<file path="src/rtl/mem_arbiter.sv">
// mem_arbiter: two-requester (CPU, DMA) arbiter in front of a single-port
// synchronous memory. Each access is IDLE -> ACC -> RESP with fixed latency.
// Optional macro MEM_ARB_ROUND_ROBIN_EN: alternate the winner on simultaneous
// requests (default build: CPU has fixed priority).
module mem_arbiter #(
    parameter int ADDR_W = 13,
    parameter int DATA_W = 8
) (
    input  logic              clk,
    input  logic              rst,
    input  logic              cpu_req,
    input  logic              cpu_we,
    input  logic [ADDR_W-1:0] cpu_addr,
    input  logic [DATA_W-1:0] cpu_wdata,
    output logic              cpu_gnt,
    output logic              cpu_ack,
    output logic [DATA_W-1:0] cpu_rdata,
    input  logic              dma_req,
    input  logic              dma_we,
    input  logic [ADDR_W-1:0] dma_addr,
    input  logic [DATA_W-1:0] dma_wdata,
    output logic              dma_gnt,
    output logic              dma_ack,
    output logic [DATA_W-1:0] dma_rdata,
    output logic              mem_en,
    output logic              mem_we,
    output logic [ADDR_W-1:0] mem_addr,
    output logic [DATA_W-1:0] mem_wdata,
    input  logic [DATA_W-1:0] mem_rdata,
    output logic              busy
);

    typedef enum logic [1:0] {IDLE, ACC, RESP} state_t;

    state_t            state, state_nxt;
    logic              owner;     // 0 = CPU, 1 = DMA
    logic              lat_we;
    logic              win;       // requester chosen this cycle if in IDLE
    logic              take;      // IDLE -> ACC this cycle
    logic [DATA_W-1:0] cpu_rdata_q, dma_rdata_q;

`ifdef MEM_ARB_ROUND_ROBIN_EN
    logic last_winner;

    // Remember who won the most recent access to alternate on ties
    always_ff @(posedge clk) begin
        if (!rst)
            last_winner <= 1'b1;
        else if (take)
            last_winner <= win;
    end
`endif

    // Next-state and winner selection
    always_comb begin
        state_nxt = state;
        take      = 1'b0;
`ifdef MEM_ARB_ROUND_ROBIN_EN
        win = dma_req & (~cpu_req | ~last_winner);
`else
        win = dma_req & ~cpu_req;
`endif
        case (state)
            IDLE: if (cpu_req || dma_req) begin
                state_nxt = ACC;
                take      = 1'b1;
            end
            ACC:     state_nxt = RESP;
            RESP:    state_nxt = IDLE;
            default: state_nxt = IDLE;
        endcase
    end

    // State register; reset aborts any access in flight
    always_ff @(posedge clk) begin
        if (!rst) state <= IDLE;
        else      state <= state_nxt;
    end

    // Latch the winner's request so input changes mid-access are ignored
    always_ff @(posedge clk) begin
        if (!rst) begin
            owner     <= 1'b0;
            lat_we    <= 1'b0;
            mem_addr  <= '0;
            mem_wdata <= '0;
        end else if (take) begin
            owner     <= win;
            lat_we    <= win ? dma_we    : cpu_we;
            mem_addr  <= win ? dma_addr  : cpu_addr;
            mem_wdata <= win ? dma_wdata : cpu_wdata;
        end
    end

    // Keep the last read result per requester; writes leave it untouched
    always_ff @(posedge clk) begin
        if (!rst) begin
            cpu_rdata_q <= '0;
            dma_rdata_q <= '0;
        end else if (state == RESP && !lat_we) begin
            if (owner) dma_rdata_q <= mem_rdata;
            else       cpu_rdata_q <= mem_rdata;
        end
    end

    // Read data is forwarded straight from memory in the ack cycle so it is
    // valid alongside ack; afterwards the held copy is shown.
    assign cpu_rdata = (state == RESP && !lat_we && !owner) ? mem_rdata : cpu_rdata_q;
    assign dma_rdata = (state == RESP && !lat_we &&  owner) ? mem_rdata : dma_rdata_q;

    assign mem_en  = (state == ACC);
    assign mem_we  = (state == ACC) && lat_we;
    assign cpu_gnt = (state == ACC)  && !owner;
    assign dma_gnt = (state == ACC)  &&  owner;
    assign cpu_ack = (state == RESP) && !owner;
    assign dma_ack = (state == RESP) &&  owner;
    assign busy    = (state != IDLE);

endmodule

</file>
<file path="config.mk">
export PLATFORM = asap7
export DESIGN_NAME = mem_arbiter
export DESIGN_NICKNAME = d
export VERILOG_FILES = /design/src/rtl/mem_arbiter.sv
export SDC_FILE = /design/constraint.sdc
export NUM_CORES = 1
export LEC_CHECK = 0
export BUFFER_PORTS_ARGS = -buffer_cell BUFx2_ASAP7_75t_R
export CORE_MARGIN = 1
export CORE_UTILIZATION = 40
export CORNER = TC
export DETAILED_ROUTE_END_ITERATION = 8
export HOLD_SLACK_MARGIN = 10.0
export PLACE_DENSITY = 0.71
export SYNTH_ARGS = -nofsm -noshare
export SYNTH_HDL_FRONTEND = slang
export SYNTH_SLANG_ARGS = --single-unit
</file>
<file path="constraint.sdc">
# times in ps, capacitances in fF
create_clock -name clk -period 235 [get_ports clk]
set_input_delay 70.5 -clock clk [delete_from_list [all_inputs] [get_ports clk]]
set_output_delay 70.5 -clock clk [all_outputs]
set_load 5 [all_outputs]
</file>
==> qor.yml, run 1 <==
grt:
  m2_usage_pct: 14.9
  grt_max_degree: 24
  grt-ovfl-total: 0
  grt_usage_pct: 7.75
  m3_usage_pct: 16.3
  grt_pass1_wl_um: 1350
  m4_usage_pct: 3.67
  grt_pass1_vias: 3010
  busiest_layer: "M3"
logic_synthesis:
  syn_inst: 264
  synth_compound_area_share_pct: 38.8
  synth_comb_area_leader: "compound AO/OA/AOI/OAI gates"
  ys_seq_elements: 41
  synth_xor_area_share_pct: 0
  ys_types: 23
  yosys.area_share.simple_pct: 14.0
  syn_area_um2: 35.4
  synth_area_leaders: "DFFHQNx1, OA21x2, OA31x2, AND3x1, INVx1"
  synth.top_cell.area_share_pct: 33.8
  syn_avg_cell_area_um2: 0.134
  synth_top_area_cell: "DFFHQNx1"
  yosysWarningCount: 1
  yosysSeqAreaShare_pct: 33.8
  synth_fa_ha_area_share_pct: 0
  synth_fp_nets: 320
placement:
  gp_congestion: 0.539
  dp_hpwl_um: 631
  io_buffers: 99
  placed_cells: 440
setup_path:
  arrival_ps: 262
  worst_ep_required_time_ps: 165
  cp-start-kind: "flip-flop"
  path_delay_family: "flip-flops"
  crit_type: "flip-flop to primary output"
  crit_chain: "INVx1, OR5x1, OA21x2, BUFx2"
  cpMaxStageDelayCell: "DFFHQNx1"
  slowest_delay_ps: 75
  end_kind: "primary output"
  worstPathMaxFanout: 6
  critical_path_buf_inv_count: 2
status:
  status: "complete, but fails checks"
  violations: "setup timing"
detailed_routing:
  drt_iter0_markers: 59
  routed_wl_um: 835
  wl_m4_um: 99
  ant_nets: 0
  routedLengthm2_um: 282
  wl_per_cell_um: 1.80
  drc: 0
  dr.pass1.iters: 3
  num_vias: 2945
  wl_m3_um: 411
  routed_via_density: 6.33
timing:
  finalSetupViolCount: 23
  fin_hold_ws_ps: 49.0
  drv_slew: 0
  fin_skew_ps: 5.15
  finalCriticalPeriod_ps: 333
  timing.final.crit_share_pct: 142
  setup_slack_ps: -97.6
  rsz0062_at_grt: "true"
  tightest_slew_ps: 101
  tns_ps: -1970
  slew-limit-headroom_pct: 68.4
  fmax_mhz: 3010
  final-hold-violation-count: 0
clock_network:
  cts_tree: "built"
  root_buffer: "BUFx2"
  cts.path.max_buffers: 2
  clk_pin_slew_ps: 37
  cts_made_buffers: 5
  cts_hold_buf: 0
  htree_levels: 2
  cts.sinks: 41
  clock_latency_ps: 53
floorplan:
  core-area_um2: 85.8
  start_util_pct: 41.2
  rows: 34
  die_w_um: 11.4
  boundaryPins: 100
  fp.dieH_um: 11.4
  fp.dieArea_um2: 130
pwr:
  power_leakage_uw: 0.0484
  clock_power_share_pct: 18.4
  p_int_uw: 369
  power_density_mw_per_mm2: 11000
  p_switching_uw: 182
  switching_share_pct: 33.0
  power_frac_comb_pct: 39.0
  p_seq_share_pct: 42.6
  power_uw: 551
  irDropWorstVdd_mv: 2.62
final_layout:
  utilization_pct: 58.5
  num_antenna_cells: 0
  instances_no_fill: 465
  syn_to_final_growth_pct: 41.9
  drive_above_1_share_pct: 65.0
  nets: 452
min_path:
  worstHoldPathType: "input pin to flip-flop"
run:
  maxCapViolations: 0
[sequential cells by signal, summed over array words and instances (netlist names)]
signal	cells
lat_we	1
mem_wdata	8
cpu_rdata_q	8
mem_addr	13
state	2
owner	1
dma_rdata_q	8
[cells in the final DEF (no fill, tap or decap)]
cell       n
AND2x2     2
AND3x1    28
AND4x2     2
AND5x2     8
AO21x2     1
AOI211x1   8
AOI21x1    9
BUFx2     89
BUFx3     42
BUFx4f     3
BUFx6f    23
DFFHQNx1  41
INVx1     43
INVx2      1
INVx3      2
NAND2x2    1
OA211x2    9
OA21x2    52
OA31x2    22
OR2x2      1
OR3x1      1
OR4x1      1
OR5x1      8
[cell families (layout without fill, tap and decap cells)]
family | count (synthesis) | in the layout
buffers and inverters | 71 | 203
AOI/OAI and AO/OA | 101 | 101
and+or+nand+nor | 51 | 52
DFF | 41 | 41
[power by group through the flow]
stage / registers [uW] / logic [uW] / clock network, uW
after detailed placement: 244 / 194 / 0
after global routing: 235 / 224 / 109
final: 235 / 215 / 101
after global placement: 244 / 193 / 0
after floorplan: 243 / 143 / 0
after CTS: 235 / 208 / 104
[path summary, 6_finish.rpt]
check,cells after the start,to,slack [ps],from
max,4,dma_rdata[3],-98,state[0]
min,2,state[0],49,rst
min reg2reg,1,cpu_rdata_q[0],60,cpu_rdata_q[0]
max reg2reg,7,mem_addr[6],0.3,state[1]
[through the flow]
step           setup WS, ps  instance area [um2]
2_1_floorplan         -27.2                 35.6
3_3_place_gp          -30.0                 45.4
3_5_place_dp          -36.6                 45.4
4_1_cts               -95.8                 48.9
5_1_grt                -108                 50.2
6_report              -97.6                 50.2
[final cells by class]
cell class / instances / area, um2
clock buffers: 7 / 0.554
clock inverters: 1 / 0.0729
fillers: 464 / 35.6
inverters: 44 / 1.97
multi-input cells: 153 / 20.3
flip-flops and latches: 41 / 12.0
well taps: 68 / 1.98
repair buffers: 150 / 13.3
repair inverters: 1 / 0.0437
[Yosys cell counts (all sizes together)]
cell type   n
AND2        2
AND3       28
AND4        1
AND5        8
AO21        1
AOI21       9
AOI211      8
BUF        27
DFFHQN     41
INV        44
NAND2       1
OA21       52
OA211       9
OA31       22
OR2         1
OR3         1
OR4         1
OR5         8
[repair_timing]
action | CTS | global route
endpoints found under the setup margin | 23 | 43
gates resized for setup | 45 | 8
cloned | 3 | 1
hold endpoints to repair | 0 | 0
setup buffers | 5 | 10
pin swaps | 18 | 15
[layer usage]
layer | vias up | share of wire, %
M2 | 1509 | 34
M1 | 1208 | -
M3 | 183 | 49
M5 | 0 | 4.9
M7 | - | 0
M4 | 45 | 12
M6 | 0 | 0
(Power assumes the default switching activity.)
==> run 2: changes to the inputs <==
CORE_ASPECT_RATIO = 1.5   (was not set)
==> qor.yml, run 2 (synthesis results as in run 1) <==
status:
  status: "complete, but fails checks"
  violations: "setup timing"
timing:
  finalCriticalPeriod_ps: 329
  setup_slack_ps: -94.2
  fmax_mhz: 3040
  rsz0062_at_grt: "true"
  final-hold-violation-count: 0
  slew-limit-headroom_pct: 67.7
  fin_skew_ps: 3.44
  tightest_slew_ps: 103
  finalSetupViolCount: 45
  fin_hold_ws_ps: 41.5
  timing.final.crit_share_pct: 140
  drv_slew: 0
placement:
  io_buffers: 99
  placed_cells: 450
  dp_hpwl_um: 627
  gp_congestion: 0.550
floorplan:
  start_util_pct: 40.9
  core-area_um2: 86.3
  rows: 42
  fp.dieArea_um2: 131
  fp.dieH_um: 13.5
  boundaryPins: 100
  die_w_um: 9.68
setup_path:
  slowest_delay_ps: 61
  arrival_ps: 259
  worst_ep_required_time_ps: 165
  crit_type: "flip-flop to primary output"
  cp-start-kind: "flip-flop"
  crit_chain: "INVx1, BUFx6f, AND5x1, AOI21x1, BUFx3"
  end_kind: "primary output"
  critical_path_buf_inv_count: 3
  cpMaxStageDelayCell: "DFFHQNx1"
  worstPathMaxFanout: 10
  path_delay_family: "buffers and inverters"
pwr:
  power_leakage_uw: 0.0485
  power_density_mw_per_mm2: 12100
  irDropWorstVdd_mv: 4.39
final_layout:
  drive_above_1_share_pct: 63.8
  instances_no_fill: 474
  final_common_cell: "BUFx2"
  num_antenna_cells: 0
  final_cell_mix: "BUFx2, OA21x2, BUFx3"
  nets: 445
  syn_to_final_growth_pct: 41.7
  fill_cells: 475
  largest-register: "mem_addr"
  largest_reg_flops: 13
grt:
  grt_pass1_vias: 3117
  grt_pass1_wl_um: 1360
  grt-ovfl-total: 0
  grt_max_degree: 23
  grt_usage_pct: 8.41
clock_network:
  htree_levels: 2
  root_buffer: "BUFx4"
  clock_latency_ps: 58
  cts_made_buffers: 5
  cts_tree: "built"
  cts_hold_buf: 0
  clk_pin_slew_ps: 26
  cts.sinks: 41
  cts.path.max_buffers: 2
detailed_routing:
  drt_iter0_markers: 22
  wl_m4_um: 86
  drc: 0
  num_vias: 3031
  dr.pass1.iters: 3
  routedLengthm2_um: 257
  routed_via_density: 6.39
  ant_nets: 0
  routed_wl_um: 860
  wl_per_cell_um: 1.81
  wl_m3_um: 446
run:
  maxCapViolations: 0
min_path:
  worstHoldPathType: "input pin to flip-flop"
[run 2: repair_timing]
item / CTS / global route
pin swaps: 15 / 4
setup endpoints to repair: 23 / 47
hold endpoints to repair: 0 / 0
resized for setup: 56 / 7
cloned: 3 / 1
setup buffers: 11 / 5
[run 2: path summary, 6_finish.rpt]
path	depth (start not counted)	start	slack, ps	endpoint
worst min-delay path	3	cpu_req	42	owner
worst min register to register	1	cpu_rdata_q[0]	61	cpu_rdata_q[0]
worst max register to register	7	state[1]	-13	cpu_rdata_q[5]
worst max-delay path	5	state[1]	-94	cpu_rdata[5]
[run 2: area by class of cell]
| class | count | area (um2) | area share [%] |
|---|---|---|---|
| multi-input cells | 153 | 19.7 | 39.4 |
| repair buffers | 144 | 12.8 | 25.6 |
| flip-flops and latches | 41 | 12.0 | 23.9 |
| well taps | 84 | 2.45 | 4.89 |
| inverters | 44 | 1.98 | 3.96 |
| clock buffers | 7 | 1.06 | 2.12 |
| clock inverters | 1 | 0.0729 | 0.146 |
[run 2: worst min-delay path: cells and delay by family]
| family | cells | cell delay, ps |
|---|---|---|
| compound gates | 1 | 9 |
| buf+inv | 1 | 18 |
| simple gates | 1 | 18 |
[run 2: where the power goes]
part / internal (uW) / switching [uW]
registers: 229 / 6.79
clock network: 90.3 / 72.9
logic: 102 / 107
total: 421 / 187
[run 2: through the flow]
| step | util, % | worst slack [ps] | power (uW) | setup TNS (ps) | area, um2 |
|---|---|---|---|---|---|
| 2_1_floorplan | - | -27.2 | 387 | -379 | 35.6 |
| 3_3_place_gp | 52.6 | -28.1 | 434 | -418 | 45.4 |
| 3_5_place_dp | 52.6 | -28.6 | 435 | -439 | 45.4 |
| 4_1_cts | 57.5 | -92.7 | 608 | -1849 | 49.7 |
| 5_1_grt | 58.0 | -105 | 626 | -2261 | 50.1 |
| 6_report | 58.0 | -94.2 | 608 | -1922 | 50.1 |
[run 2: layer usage]
metal  up-vias  GRT usage [%]
M7           -              0
M6           0              0
M5           4           4.94
M4          73           3.76
M3         196           18.1
M2        1564           14.2
M1        1194              -
